--- config.mk ---
export PLATFORM = ihp-sg13g2
export DESIGN_NAME = event_sequence_ctrl
export DESIGN_NICKNAME = d
export VERILOG_FILES = /design/src/rtl/event_sequence_ctrl.sv
export SDC_FILE = /design/constraint.sdc
export NUM_CORES = 1
export LEC_CHECK = 0
export BUFFER_PORTS_ARGS = -buffer_cell sg13g2_buf_2
export CORE_ASPECT_RATIO = 1.4
export CORE_UTILIZATION = 45
export DETAILED_ROUTE_END_ITERATION = 16
export PLACE_DENSITY = 0.66
export SLEW_MARGIN = 20
export SYNTH_ARGS = -nofsm -noshare
export SYNTH_HDL_FRONTEND = slang
export SYNTH_SLANG_ARGS = --single-unit
--- constraint.sdc ---
create_clock -name clk -period 1.13 [get_ports clk]
set_clock_uncertainty 0.05 [all_clocks]
set_input_delay 0.113 -clock clk [delete_from_list [all_inputs] [get_ports clk]]
set_output_delay 0.113 -clock clk [all_outputs]
set_load 0.05 [all_outputs]
--- src/rtl/event_sequence_ctrl.sv ---
// Armed event sequencer: counts trig pulses after ev1, waits delay_cyc cycles, then copies breg to areg.
// Also contains an independent retriggerable monostable driving q.
//
//   state | meaning
//   IDLE  | waiting for ev1; trig and abort ignored
//   ARMED | counting trig pulses toward TRIG_COUNT
//   DELAY | counting down delay_cyc before the transfer
module event_sequence_ctrl #(
  parameter int TRIG_COUNT  = 3,
  parameter int DELAY_W     = 8,
  parameter int DATA_W      = 8,
  parameter int MONO_CYCLES = 250
) (
  input  logic               clk,
  input  logic               reset,
  input  logic               ev1,
  input  logic               trig,
  input  logic               abort,
  input  logic [DELAY_W-1:0] delay_cyc,
  input  logic [DATA_W-1:0]  breg,
  input  logic               retrig,
  output logic [DATA_W-1:0]  areg,
  output logic               busy,
  output logic               done,
  output logic               aborted,
  output logic               q
);

  typedef enum logic [1:0] {
    IDLE  = 2'd0,
    ARMED = 2'd1,
    DELAY = 2'd2
  } state_t;

  localparam logic [7:0]  TRIG_LAST = 8'(TRIG_COUNT - 1);
  localparam logic [15:0] HOLD_LOAD = 16'(MONO_CYCLES);

  state_t             state, state_nxt;
  logic [7:0]         trig_cnt, trig_cnt_nxt;
  logic [DELAY_W-1:0] dly_cnt, dly_cnt_nxt;
  logic [DATA_W-1:0]  areg_nxt;
  logic               done_nxt, aborted_nxt;
  logic [15:0]        hold_cnt;

  always_ff @(posedge clk) begin
    if (reset) begin
      state    <= IDLE;
      trig_cnt <= '0;
      dly_cnt  <= '0;
      areg     <= '0;
      done     <= 1'b0;
      aborted  <= 1'b0;
    end else begin
      state    <= state_nxt;
      trig_cnt <= trig_cnt_nxt;
      dly_cnt  <= dly_cnt_nxt;
      areg     <= areg_nxt;
      done     <= done_nxt;
      aborted  <= aborted_nxt;
    end
  end

  always_comb begin
    state_nxt    = state;
    trig_cnt_nxt = trig_cnt;
    dly_cnt_nxt  = dly_cnt;
    areg_nxt     = areg;
    done_nxt     = 1'b0;
    aborted_nxt  = 1'b0;
    case (state)
      IDLE: begin
        if (ev1 && !abort) begin
          state_nxt    = ARMED;
          trig_cnt_nxt = '0;
        end
      end
      ARMED: begin
        // abort outranks a simultaneous trig, including the final one
        if (abort) begin
          state_nxt    = IDLE;
          trig_cnt_nxt = '0;
          dly_cnt_nxt  = '0;
          aborted_nxt  = 1'b1;
        end else if (trig) begin
          if (trig_cnt == TRIG_LAST) begin
            state_nxt    = DELAY;
            trig_cnt_nxt = '0;
            dly_cnt_nxt  = delay_cyc;
          end else if (trig_cnt != 8'hFF) begin
            trig_cnt_nxt = trig_cnt + 8'd1;
          end
        end
      end
      DELAY: begin
        if (abort) begin
          state_nxt    = IDLE;
          trig_cnt_nxt = '0;
          dly_cnt_nxt  = '0;
          aborted_nxt  = 1'b1;
        end else if (dly_cnt == '0) begin
          state_nxt = IDLE;
          areg_nxt  = breg;
          done_nxt  = 1'b1;
        end else begin
          dly_cnt_nxt = dly_cnt - 1'b1;
        end
      end
      default: begin
        state_nxt    = IDLE;
        trig_cnt_nxt = '0;
        dly_cnt_nxt  = '0;
      end
    endcase
  end

  assign busy = (state != IDLE);

  // q tracks a nonzero hold count, so it drops exactly MONO_CYCLES edges after the last retrig
  always_ff @(posedge clk) begin
    if (reset) begin
      hold_cnt <= '0;
    end else if (retrig) begin
      hold_cnt <= HOLD_LOAD;
    end else if (hold_cnt != '0) begin
      hold_cnt <= hold_cnt - 16'd1;
    end
  end

  assign q = (hold_cnt != '0);

endmodule

--- ihp-sg13g2_excerpts/config.mk ---
# Excerpt of ihp-sg13g2/config.mk
# The design's config.mk overrides what is set with ?=.
export DONT_USE_CELLS += \
sg13g2_lgcp_1 \
sg13g2_sighold \
sg13g2_slgcp_1 \
sg13g2_dfrbp_2
export IO_PLACER_V ?= Metal2
export IO_PLACER_H ?= Metal3
export CORE_MARGIN ?= 17.5
export PLACE_DENSITY ?= 0.65
export MIN_ROUTING_LAYER    ?= Metal2
export MAX_ROUTING_LAYER    ?= Metal5
--- ihp-sg13g2_excerpts/tech.lef ---
# Excerpt of ihp-sg13g2/lef/sg13g2_tech.lef
LAYER Metal2
  TYPE ROUTING ;
  DIRECTION VERTICAL ;
  PITCH 0.48 ;
  WIDTH 0.20 ;
END Metal2
LAYER Metal3
  TYPE ROUTING ;
  DIRECTION HORIZONTAL ;
  PITCH 0.42 ;
  WIDTH 0.20 ;
END Metal3
LAYER Metal4
  TYPE ROUTING ;
  DIRECTION VERTICAL ;
  PITCH 0.48 ;
  WIDTH 0.20 ;
END Metal4
LAYER Metal5
  TYPE ROUTING ;
  DIRECTION HORIZONTAL ;
  PITCH 0.42 ;
  WIDTH 0.20 ;
END Metal5
# Excerpt of ihp-sg13g2/lef/sg13g2_stdcell.lef
SITE CoreSite
  CLASS CORE ;
  SIZE 0.48 BY 3.78 ;
END CoreSite
--- ihp-sg13g2_excerpts/setRC.tcl ---
# Excerpt of ihp-sg13g2/setRC.tcl
# Resistance in kohm and capacitance in pF, per um of wire. Final timing uses extracted values instead.
set_layer_rc -layer Metal2 -resistance 2.53519E-03 -capacitance 1.69121E-04
set_layer_rc -layer Metal3 -resistance 1.54329E-03 -capacitance 1.82832E-04
set_layer_rc -layer Metal4 -resistance 6.31424E-04 -capacitance 1.66454E-04
set_layer_rc -layer Metal5 -resistance 6.84051E-04 -capacitance 8.57431E-05
set_wire_rc -signal -resistance 2.07259E-03 -capacitance 1.73072E-04
set_wire_rc -clock -resistance 2.48603E-03 -capacitance 1.44812E-04
--- ihp-sg13g2_excerpts/cells.lib ---
/* Parts of the Liberty data used for synthesis and timing (excerpt, values as in the source). It
   holds, for a selection of cell families, the type with the most instances after synthesis (run
   1). It also covers part of the worst setup path after synthesis (run 1). Some of that path's arcs
   have their delay table, with only the index points near the path's slews and loads. Of an arc's
   conditions, only those that set its delay on the path are kept. The other tables are samples, cut
   to their first index points. Everything else is left out. */
/* ihp-sg13g2/lib/sg13g2_stdcell_typ_1p20V_25C.lib */
library (sg13g2_stdcell_typ_1p20V_25C) {
  delay_model : table_lookup;
  capacitive_load_unit (1,pf);
  leakage_power_unit : "1pW";
  time_unit : "1ns";
  voltage_unit : "1V";
  nom_temperature : 25;
  nom_voltage : 1.2;
  operating_conditions (sg13g2_stdcell_typ_1p20V_25C) {
    process : 1;
    temperature : 25;
    voltage : 1.2;
  }
  lu_table_template (TIMING_DELAY_7x7ds1) {
    variable_1 : input_net_transition;
    variable_2 : total_output_net_capacitance;
  }
  power_lut_template (passive_POWER_7x1ds1) {
    variable_1 : input_transition_time;
  }
  cell (sg13g2_a21oi_1) {
    area : 9.072;
    cell_leakage_power : 114.477;
    pin (Y) {
      direction : "output";
      function : "!((A1*A2)+B1)";
      max_capacitance : 0.3;
    }
    pin (A1) {
      direction : "input";
      capacitance : 0.00301392;
    }
    pin (A2) {
      direction : "input";
      capacitance : 0.00304949;
    }
    pin (B1) {
      direction : "input";
      capacitance : 0.00287829;
    }
  }
  cell (sg13g2_a221oi_1) {
    area : 14.5152;
    pin (Y) {
      direction : "output";
      function : "!((A1*A2)+(B1*B2)+C1)";
      max_capacitance : 0.3;
      timing () {
        related_pin : "A2";
        timing_sense : negative_unate;
        timing_type : combinational;
        when : "(A1 * !B1 * !B2 * !C1)";
        cell_fall (TIMING_DELAY_7x7ds1) {
          index_1 ("0.0186, 0.0966, 0.174");
          index_2 ("0.001, 0.0234");
          values ( \
            "0.0552026, 0.155315", \
            "0.0883934, 0.192661", \
            "0.112074, 0.226075" \
          );
        }
      }
    }
    pin (A1) {
      direction : "input";
      capacitance : 0.00296655;
    }
    pin (A2) {
      direction : "input";
      capacitance : 0.00300247;
    }
    pin (B1) {
      direction : "input";
      capacitance : 0.00292453;
    }
    pin (B2) {
      direction : "input";
      capacitance : 0.00302059;
    }
    pin (C1) {
      direction : "input";
      capacitance : 0.0028559;
    }
  }
  cell (sg13g2_and2_1) {
    area : 9.072;
    pin (X) {
      direction : "output";
      function : "(A*B)";
      max_capacitance : 0.3;
      timing () {
        related_pin : "A";
        timing_sense : positive_unate;
        timing_type : combinational;
        cell_fall (TIMING_DELAY_7x7ds1) {
          index_1 ("0.0186, 0.0966, 0.174");
          index_2 ("0.001, 0.0234");
          values ( \
            "0.0563805, 0.112298", \
            "0.0899375, 0.147249", \
            "0.110853, 0.169767" \
          );
        }
      }
    }
    pin (A) {
      direction : "input";
      capacitance : 0.00254256;
    }
    pin (B) {
      direction : "input";
      capacitance : 0.00253612;
    }
  }
  cell (sg13g2_dfrbpq_1) {
    area : 48.9888;
    cell_leakage_power : 510.516;
    pin (Q) {
      direction : "output";
      function : "IQ";
      max_capacitance : 0.3;
      timing () {
        related_pin : "CLK";
        timing_sense : non_unate;
        timing_type : rising_edge;
        cell_fall (TIMING_DELAY_7x7ds1) {
          index_1 ("0.0186, 0.0966, 0.174");
          index_2 ("0.001, 0.0234, 0.039");
          values ( \
            "0.154285, 0.209118, 0.243731", \
            "0.191894, 0.246853, 0.281603", \
            "0.217177, 0.272107, 0.306819" \
          );
        }
      }
    }
    pin (CLK) {
      direction : "input";
      capacitance : 0.00276968;
      internal_power () {
        rise_power (passive_POWER_7x1ds1) {
          index_1 ("0.0186, 0.0966, 0.174");
          values ( \
            "0.0110468, 0.0106605, 0.0106869" \
          );
        }
      }
    }
    pin (D) {
      direction : "input";
      capacitance : 0.00141962;
    }
    pin (RESET_B) {
      direction : "input";
      capacitance : 0.00508666;
    }
    ff (IQ,IQN) {
      clear : "RESET_B'";
      clocked_on : "CLK";
      next_state : "D";
    }
  }
  cell (sg13g2_nand2_1) {
    area : 7.2576;
    cell_leakage_power : 81.2456;
    pin (Y) {
      direction : "output";
      function : "!(A*B)";
      max_capacitance : 0.3;
    }
    pin (A) {
      direction : "input";
      capacitance : 0.00288593;
    }
    pin (B) {
      direction : "input";
      capacitance : 0.00297812;
    }
  }
  cell (sg13g2_nor3_2) {
    area : 16.3296;
    pin (Y) {
      direction : "output";
      function : "!(A+B+C)";
      max_capacitance : 0.6;
      timing () {
        related_pin : "C";
        timing_sense : negative_unate;
        timing_type : combinational;
        cell_rise (TIMING_DELAY_7x7ds1) {
          index_1 ("0.0186, 0.0966, 0.174");
          index_2 ("0.001, 0.0468");
          values ( \
            "0.0462979, 0.253526", \
            "0.0695274, 0.282839", \
            "0.0837911, 0.313448" \
          );
        }
      }
    }
    pin (A) {
      direction : "input";
      capacitance : 0.00575969;
    }
    pin (B) {
      direction : "input";
      capacitance : 0.0057518;
    }
    pin (C) {
      direction : "input";
      capacitance : 0.00557185;
    }
  }
}
* Word-level counts from Yosys, hierarchy flattened
Cells that the tools add are included.
W data, S select, Z words.
** Storage, ports and cells
- Output and inout bits :: 12
- Bits in writable memories :: 0
- Flip-flop bits (word level) :: 44
- Input bits :: 22
- Bits in latches :: 0
- Memories :: 0
- ROM bits :: 0
** Cells by class
- Equal/unequal tests :: 11
- Order comparisons :: 0
- Div/mod/pow operators :: 0
- Multiply operators :: 0
- Shift-type cells :: 0
- Add/subtract/negate cells :: 3
- Bitwise logic cells :: 4
- Mux-type cells :: 24
- Reduce and logical (&&, ||, !) cells :: 15
** Operators by type and width (count)
- $mux W8 :: 13
- $pmux W8 S3 :: 2
- $reduce_bool A16 Y1 :: 1
- $sub A16 B1 Y16 const B :: 1
- $mux W2 :: 6
- $ne A3 B3 Y1 const B :: 4
- $reduce_and A4 Y1 :: 3
- $add A8 B1 Y8 const B :: 1
- $eq A8 B2 Y1 const B :: 1
- $logic_not A8 Y1 :: 1
- $ne A8 B8 Y1 const B :: 1
- $sub A8 B1 Y8 const B :: 1
- $pmux W2 S3 :: 1
- $reduce_or A2 Y1 :: 3
- $ne A2 B2 Y1 const B :: 2
- $ne A4 B4 Y1 const B :: 1
- $not A1 Y1 :: 4
- $reduce_bool A2 Y1 :: 2
- $reduce_and A3 Y1 :: 1
- $reduce_or A3 Y1 :: 1
- $eq A2 B1 Y1 const B :: 1
- $eq A2 B2 Y1 const B :: 1
- $logic_not A2 Y1 :: 1
- $mux W1 :: 2
- 2 further kinds :: 2

* Logic depth before layout (Yosys ltp)
Gate-level depths: netlist (run 1).
- Depth after elaboration :: 6
- Mapped depth :: 7
- Gate-level depth less buffers :: 6

* Worst setup path before layout (run 1)
Ideal clock, no wire load.
- Path kind :: reg2reg
- Start :: reg dly_cnt[0]
- End :: reg dly_cnt[1]
- Data arrival time :: 1075 ps
- Stages on the path, launching flop included :: 7
- Setup slack :: -121 ps
- Data required time :: 954 ps
- Path through :: dfrbpq_1 -> or4_1 -> nor4_2 -> a221oi_1 -> buf_2 -> and2_1 -> nor3_2
** Between the ends
- Longest elaborated chain between the ends :: 4
- Elaborated cells between the ends (all ways) :: 7
- Those cells by class :: add/sub (1); eq/ne (1); mux (3); reduce/logical (2)
** Ends and longest elaborated chain
- start, declared :: line 40 : logic [DELAY_W-1:0] dly_cnt, dly_cnt_nxt;
- start signal, assigned :: line 56 : dly_cnt <= dly_cnt_nxt;
- $sub A8 B1 Y8 :: line 105 : dly_cnt_nxt = dly_cnt - 1'b1;
- $mux W8 :: line 100 : end else if (dly_cnt == '0) begin
- $mux W8 :: line 95 : if (abort) begin
- $pmux W8 S3 :: line 70 : case (state)
Several ways; a longest one is shown, not always the timed one. The select of a mux whose other input is x is not followed.
A chain may end at the register's enable or synchronous reset.

* Final worst setup path (run 1)
- Start :: reg trig_cnt[3]
- End :: reg dly_cnt[5]
** Between the ends
- Longest elaborated chain between the ends :: 3
** Ends and longest elaborated chain
- start, declared :: line 39 : logic [7:0] trig_cnt, trig_cnt_nxt;
- start signal, assigned :: line 55 : trig_cnt <= trig_cnt_nxt;
- $eq A8 B2 Y1 :: line 85 : if (trig_cnt == TRIG_LAST) begin
- $ne A3 B3 Y1 (no source line)
- $reduce_and A4 Y1 (no source line)
Every way passes these cells.

* The excerpt's cells in the synthesized netlist (run 1)
** Cells by type
- dfrbpq_1 :: count 44, area 2155.5 µm²
- a21oi_1 :: count 32, area 290.3 µm²
- nand2_1 :: count 30, area 217.7 µm²
- and2_1 :: count 10, area 90.7 µm²
- a221oi_1 :: count 4, area 58.1 µm²
- nor3_2 :: count 3, area 49.0 µm²
- other types (25) :: count 157, area 1511.2 µm²
- total :: count 280, area 4372.5 µm²

* Worst setup path after synthesis (run 1), arc by arc
Ideal clock, no wire load.
** Start of the path
- Path kind :: reg2reg
- Launch clock arrival :: 0.0000 ns
** Arcs
- dfrbpq_1 :: arc CLK -> Q, edge in and out rise -> fall, slew at the input 0.0000 ns, load 0.0208 pF, arc delay 0.1939 ns
- or4_1 :: arc A -> X, edge in and out fall -> fall, slew at the input 0.0714 ns, load 0.0169 pF, arc delay 0.2657 ns
- nor4_2 :: arc C -> Y, edge in and out fall -> rise, slew at the input 0.0864 ns, load 0.0110 pF, arc delay 0.1726 ns
- a221oi_1 :: arc A2 -> Y, edge in and out rise -> fall, slew at the input 0.1575 ns, load 0.0108 pF, arc delay 0.1557 ns
- buf_2 :: arc A -> X, edge in and out fall -> fall, slew at the input 0.1209 ns, load 0.0329 pF, arc delay 0.1490 ns
- and2_1 :: arc A -> X, edge in and out fall -> fall, slew at the input 0.0639 ns, load 0.0054 pF, arc delay 0.0870 ns
- nor3_2 :: arc C -> Y, edge in and out fall -> rise, slew at the input 0.0292 ns, load 0.0014 pF, arc delay 0.0513 ns
** At the end point
- Data arrival time :: 1.0753 ns
- Data required time :: 0.9541 ns
- Setup slack :: -0.1212 ns

==> out/results.txt, run 1 <==
Status - complete, but fails checks
Failing checks - negative setup slack
Starting DRT DRC Count - 130
Final Hold Vio Count - 0
Buffers on Ports - 33
Total negative slack - -983 ps
TritonCTS buffer count - 9
Clock Latency Late Sink - 230 ps
Reg clk slew, reported paths - 50 ps
CTS Root Cell - buf_4
Part of the power in combinational logic - 0.122
Max cap viols - 0
IO Pins - 34
Pins over their slew limit - 0
Worst Path Class, Setup - reg2reg
Setup ws final - -112 ps
Largest net degree at the start of global routing - 9
Placer Congestion - 0.470
Drc violations - 0
Drt wl/cell - 18.9 um
Remaining Overflow, GRT - 0
HP Class - in2reg
Antenna violations before repair - 0
Worst-Margin Slew - 218 ps
H-tree Lvls - 3
Mapped Area - 0.00437 mm2
Cell Pwr Density - 509 mW/mm2
Endpoints failing setup - 20
Worst-path fanout max - 6
Avg Inst Size Synth - 15.6 um2
Global-route wire length before repair - 14300 um
Pins over their fanout limit - 0
Nature of the critical path startpoint - flop
Compound-Gate Fraction of Synth Area - 0.132
Global Route Usage Sum - 0.0705
DR vias/cell - 5.17
Register bit total from synthesis - 44
Min Clock Period, post-route - 1240 ps
Register share of total power - 0.674
HPWL after DPL - 6370 um
RSZ-0062 raised after global routing - yes
Most common cell after layout, fill and taps aside - buf_1
VDD IR max - 4770 uV
Most frequent cells in the layout - buf_1 (72), tiehi (44), buf_2 (44)
Critical Path AT - 1290 ps
Vias in the first global route - 2412
Die area - 0.0179 mm2
XOR/XNOR share of the synthesized area - 0.0232
Post-synthesis cell count - 280
Internal - 0.00265 W
CTS tree - built
Die width - 118 um
Worst slew margin - 0.913
Routed wl Metal4 - 287 um
Share of cells above drive strength 1 - 0.276
DR top layer - Metal4
Nets - 480
Simple-Gate Fraction of Synth Area - 0.303
Routed length on Metal2 - 5330 um
Row count - 30
P&R area growth vs syn - 44.2%
Period utilization - 1.10
Die height - 152 um
Top_reg_cell synth - dfrbpq_1
Drt first pass iters - 5
Core area - 0.00942 mm2
Largest family of logic cells by synthesized area - simple AND/OR/NAND/NOR gates
DR WL Metal3 - 3090 um
Psw - 0.000563 W
Starting Density - 0.464
Ant diodes - 0
CTS max path bufs - 2
Final Util - 0.670
Clock Power Share - 0.204
Setup slack after placement - -74.2 ps
CP endpoint kind - flop
# Taps - 0
Number of antenna-violating nets in the routed design - 0
Multiplexer area fraction after synthesis - 0.00830
CTS Sinks - 44
Vias - 2380
Library cells used by synthesis - 31
Yosys Warn Count - 1
Routed Wire Length - 8710 um
Switch share - 0.175
Pleak - 229 nW
Req. time, crit path - 1180 ps
Fmax - 0.805 GHz
Post-synthesis sequential area ratio - 0.493
metrics by stage:
stage / total power [W] / cells / hold slack (ps) / area, um2
2_1_floorplan: 0.00238 / 323 / 124 / 4700
3_3_place_gp: 0.00250 / 420 / 231 / 5540
3_5_place_dp: 0.00250 / 420 / 232 / 5540
4_1_cts: 0.00321 / 457 / 0.491 / 6130
5_1_grt: 0.00335 / 460 / 0.309 / 6310
6_report: 0.00321 / 460 / 20.2 / 6310
power groups by stage:
stage / Sequential (W) / Combinational, W / Clock [W]
final: 0.00216 / 0.000391 / 0.000655
after global routing: 0.00216 / 0.000434 / 0.000753
after CTS: 0.00216 / 0.000366 / 0.000685
after detailed placement: 0.00219 / 0.000316 / 0
after global placement: 0.00218 / 0.000312 / 0
after floorplan: 0.00219 / 0.000183 / 0
Yosys cell counts, types with 4 or more instances:
master,n,area share
nor2b_1,8,0.017
inv_1,14,0.017
dfrbpq_1,44,0.49
nor4_1,8,0.020
nor2_1,23,0.038
o21ai_1,11,0.023
a221oi_1,4,0.013
a21o_1,6,0.017
nand2_1,30,0.050
xnor2_1,4,0.013
or3_1,4,0.012
nand2b_1,15,0.031
buf_1,10,0.017
a21oi_1,32,0.066
and2_1,10,0.021
nor3_1,12,0.025
nand4_1,7,0.017
a22oi_1,5,0.012
or2_1,4,0.0083
nand3_1,6,0.012
worst paths after layout:
kind / end / from / slack, ps / depth (start not counted)
setup / recovery: dly_cnt[5] / trig_cnt[3] / -110 / 7
hold reg to reg: done / dly_cnt[7] / 260 / 1
setup reg to reg: dly_cnt[5] / trig_cnt[3] / -110 / 7
hold / removal: dly_cnt[7] / delay_cyc[7] / 20 / 3
timing repair:
| action | in CTS | in global routing |
|---|---|---|
| gates resized for setup | 38 | 30 |
| hold endpoints to repair | 7 | 0 |
| pin swaps | 34 | 17 |
| hold buffers | 7 | 0 |
| endpoints found under the setup margin | 27 | 35 |
| setup buffers | 17 | 7 |
cells by family after synthesis:
kind of cell,after synthesis
and+or+nand+nor,142
xor gates and xnor gates,7
DFF,44
other,1
muxes,2
AOI/OAI and AO/OA,58
buffers and inverters,26
critical path, cell delays in order (launching register included):
cell and delay, ps:
dfrbpq_2 200, nor4_2 160, nand4_1 150, a221oi_1 200, buf_2 150, buf_1 90
nand2b_2 50, a21oi_1 70
registers in the layout, indices dropped and copies added, names as in the netlist:
| signal | cells |
|---|---|
| areg | 8 |
| dly_cnt | 8 |
| hold_cnt | 16 |
| done | 1 |
| trig_cnt | 8 |
| state | 2 |
| aborted | 1 |
metal layers:
metal,track usage,vias up
Metal5,0,-
Metal4,0,0
Metal3,0.0905,54
Metal2,0.204,1006
Metal1,-,1320
cell type report:
cell class	instances	area (um2)
Inverter	14	81.6
Sequential cell	44	2180
Multi-Input combinational cell	209	2270
Clock buffer	9	131
Fill cell	491	3110
Timing Repair Buffer	136	1310
Tie cell	44	319
Clock inverter	4	21.8
No activity file was read; power rests on OpenSTA's default activity.
==> run 2, diff against run 1 <==
- CORE_MARGIN: not set -> 22
- SKIP_CTS_REPAIR_TIMING: not set -> 1
==> run 2 against run 1 <==
- the flow still finishes with violations (negative setup slack)
- critical path depth shrank 1
- final area is 2.2% lower
- clock power grew 0.9%
- sequential cell count unchanged
- utilization down 1.5 points
- die area grew 14%
- fmax shrank 6.0%
- largest power group unchanged
- total power decreased by 0.27%
- sequential power about the same
- critical endpoint unchanged
- combinational power shrank 3%
- sequential share of layout area is 0.49 points higher
- global-route usage fell by 1.3 points
==> out/results.txt, run 2 (same netlist as run 1, synthesis figures left out) <==
Status - complete, but fails checks
Failing checks - negative setup slack
Drt first pass iters - 4 (-1)
Routed wl Metal4 - 269 um (-6.3%)
Final Util - 0.655 (-0.0148)
Overall power - 0.00320 W (-0.27%)
IO Pins - 34 (unchanged)
Buffers on Ports - 33 (unchanged)
Top reg by flops - hold_cnt
H-tree Lvls - 3 (unchanged)
Total negative slack - -2230 ps (-1250 ps)
Worst Path Class, Setup - reg2reg
Endpoints failing setup - 24 (+20%)
Die height - 161 um (+5.9%)
Period utilization - 1.17 (+0.0703)
CTS Sinks - 44 (unchanged)
Req. time, crit path - 1190 ps (about the same)
Die width - 127 um (+7.6%)
TritonCTS buffer count - 9 (unchanged)
Nature of the critical path startpoint - flop
Hold Path Depth - 4 (+1)
RSZ-0062 raised after global routing - yes
Core area - 0.00942 mm2 (unchanged)
Max reg flops - 16 (unchanged)
CTS Root Cell - buf_4
P&R area growth vs syn - 41.0%
DR vias/cell - 5.22 (+0.88%)
Row count - 30 (unchanged)
Critical Path AT - 1380 ps (+90 ps)
Most common cell after layout, fill and taps aside - buf_1
Antenna violations before repair - 0 (unchanged)
Routed length on Metal2 - 5660 um (+6.1%)
CTS tree - built
Cell Pwr Density - 519 mW/mm2 (+2.0%)
Starting Density - 0.464 (unchanged)
Setup ws final - -192 ps (-79.4 ps)
Worst-Margin Slew - 245 ps (+26.2 ps)
Layout Cells excl Fill - 451 (-2.0%)
DR top layer - Metal4
Worst R2R Setup Slack - -190 ps (-80 ps)
Global Route Usage Sum - 0.0570 (-0.0134)
Number of antenna-violating nets in the routed design - 0 (unchanged)
Vias - 2354 (-1.1%)
Worst slew margin - 0.902 (-0.0104)
CTS max path bufs - 2 (unchanged)
Critical R2R Capture - dly_cnt[5]
Remaining Overflow, GRT - 0 (unchanged)
Clock Latency Late Sink - 230 ps (about the same)
Die area - 0.0205 mm2 (+14%)
Pleak - 234 nW (+2.0%)
Hold Path End - state[0]
Worst-path fanout max - 8 (+2)
Max cap viols - 0 (unchanged)
# Taps - 0 (unchanged)
Drt wl/cell - 19.9 um (+5.0%)
HPWL after DPL - 6530 um (+2.5%)
Largest net degree at the start of global routing - 9 (unchanged)
CP endpoint kind - flop
HP Class - in2reg
Share of cells above drive strength 1 - 0.237 (-0.0388)
Nets - 471 (-1.9%)
Ant diodes - 0 (unchanged)
DR WL Metal3 - 3050 um (-1.6%)
Min Clock Period, post-route - 1320 ps (+79.4 ps)
Drc violations - 0 (unchanged)
RR Startpoint - trig_cnt[6]
Hold path startpoint - ev1
Filler instances - 503 (+2.4%)
Routed Wire Length - 8970 um (+3.0%)
Placed cell count - 417 (-0.71%)
Starting DRT DRC Count - 101 (-22%)
Vias in the first global route - 2241 (-7.1%)
VDD IR max - 4570 uV (-4.2%)
Final Hold Vio Count - 0 (unchanged)
Placer Congestion - 0.494 (+5.0%)
Pins over their fanout limit - 0 (unchanged)
Register-to-Register Path Depth - 6 (-1)
Reg clk slew, reported paths - 50 ps (about the same)
Fmax - 0.757 GHz (-6.0%)
Setup slack after placement - -152 ps (-77.6 ps)
Global-route wire length before repair - 12900 um (-9.6%)
Most frequent cells in the layout - buf_1 (64), tiehi (44), buf_2 (43)
Pins over their slew limit - 0 (unchanged)
[run 2: cell types whose count changed in the layout (fill, tap and decap cells not counted), moves of 3 or more]
cell	before	now
buf_8	9	6
dfrbpq_2	12	2
nor2_2	5	2
dfrbpq_1	32	42
dlygate4sd3_1	7	10
buf_1	72	64
nor2_1	18	21
[run 2: metrics by stage]
stage | area (um2) | hold WS [ps]
floorplan | 4700 | 124
finish | 6170 | 76.1
CTS | 5650 | -18.7
global route | 6170 | 54.9
detailed placement | 5500 | 236
global placement | 5500 | 231
[run 2: cell type report]
| type | count | area, um2 | area share |
|---|---|---|---|
| clock buffer | 9 | 131 | 0.0212 |
| clock inverter | 4 | 21.8 | 0.00353 |
| inverter | 14 | 81.6 | 0.0132 |
| multi-input combinational | 209 | 2240 | 0.363 |
| sequential | 44 | 2160 | 0.350 |
| tie | 44 | 319 | 0.0518 |
| timing repair buffer | 127 | 1220 | 0.197 |
[run 2: per-layer routing]
| metal | vias to the layer above | GRT usage |
|---|---|---|
| Metal5 | - | 0 |
| Metal4 | 0 | 0.000453 |
| Metal3 | 38 | 0.0713 |
| Metal2 | 1014 | 0.168 |
| Metal1 | 1302 | - |
[run 2: how the worst max path moves through the flow]
stage                 end    startpoint  depth (start not counted)  slack [ps]
6_report       dly_cnt[5]   trig_cnt[6]                          6        -190
5_1_grt        dly_cnt[5]   trig_cnt[6]                          6        -280
4_1_cts                 q  hold_cnt[15]                          5        -210
3_5_place_dp   dly_cnt[4]   trig_cnt[3]                          6        -150
3_3_place_gp   dly_cnt[5]   trig_cnt[3]                          6        -130
2_1_floorplan  dly_cnt[1]   trig_cnt[3]                          6        -100
[run 2: where the power goes]
part / internal [W] / switching, W
logic: 0.000184 / 0.000195
registers: 0.00215 / 0.0000156
clock network: 0.000304 / 0.000357
total: 0.00263 / 0.000567
[run 2: critical path, cell delays in order (launching register included)]
cell	delay, ps
dfrbpq_1	190
nor4_2	170
nand4_1	190
a221oi_1	240
buf_2	180
a21o_1	130
a21oi_2	50
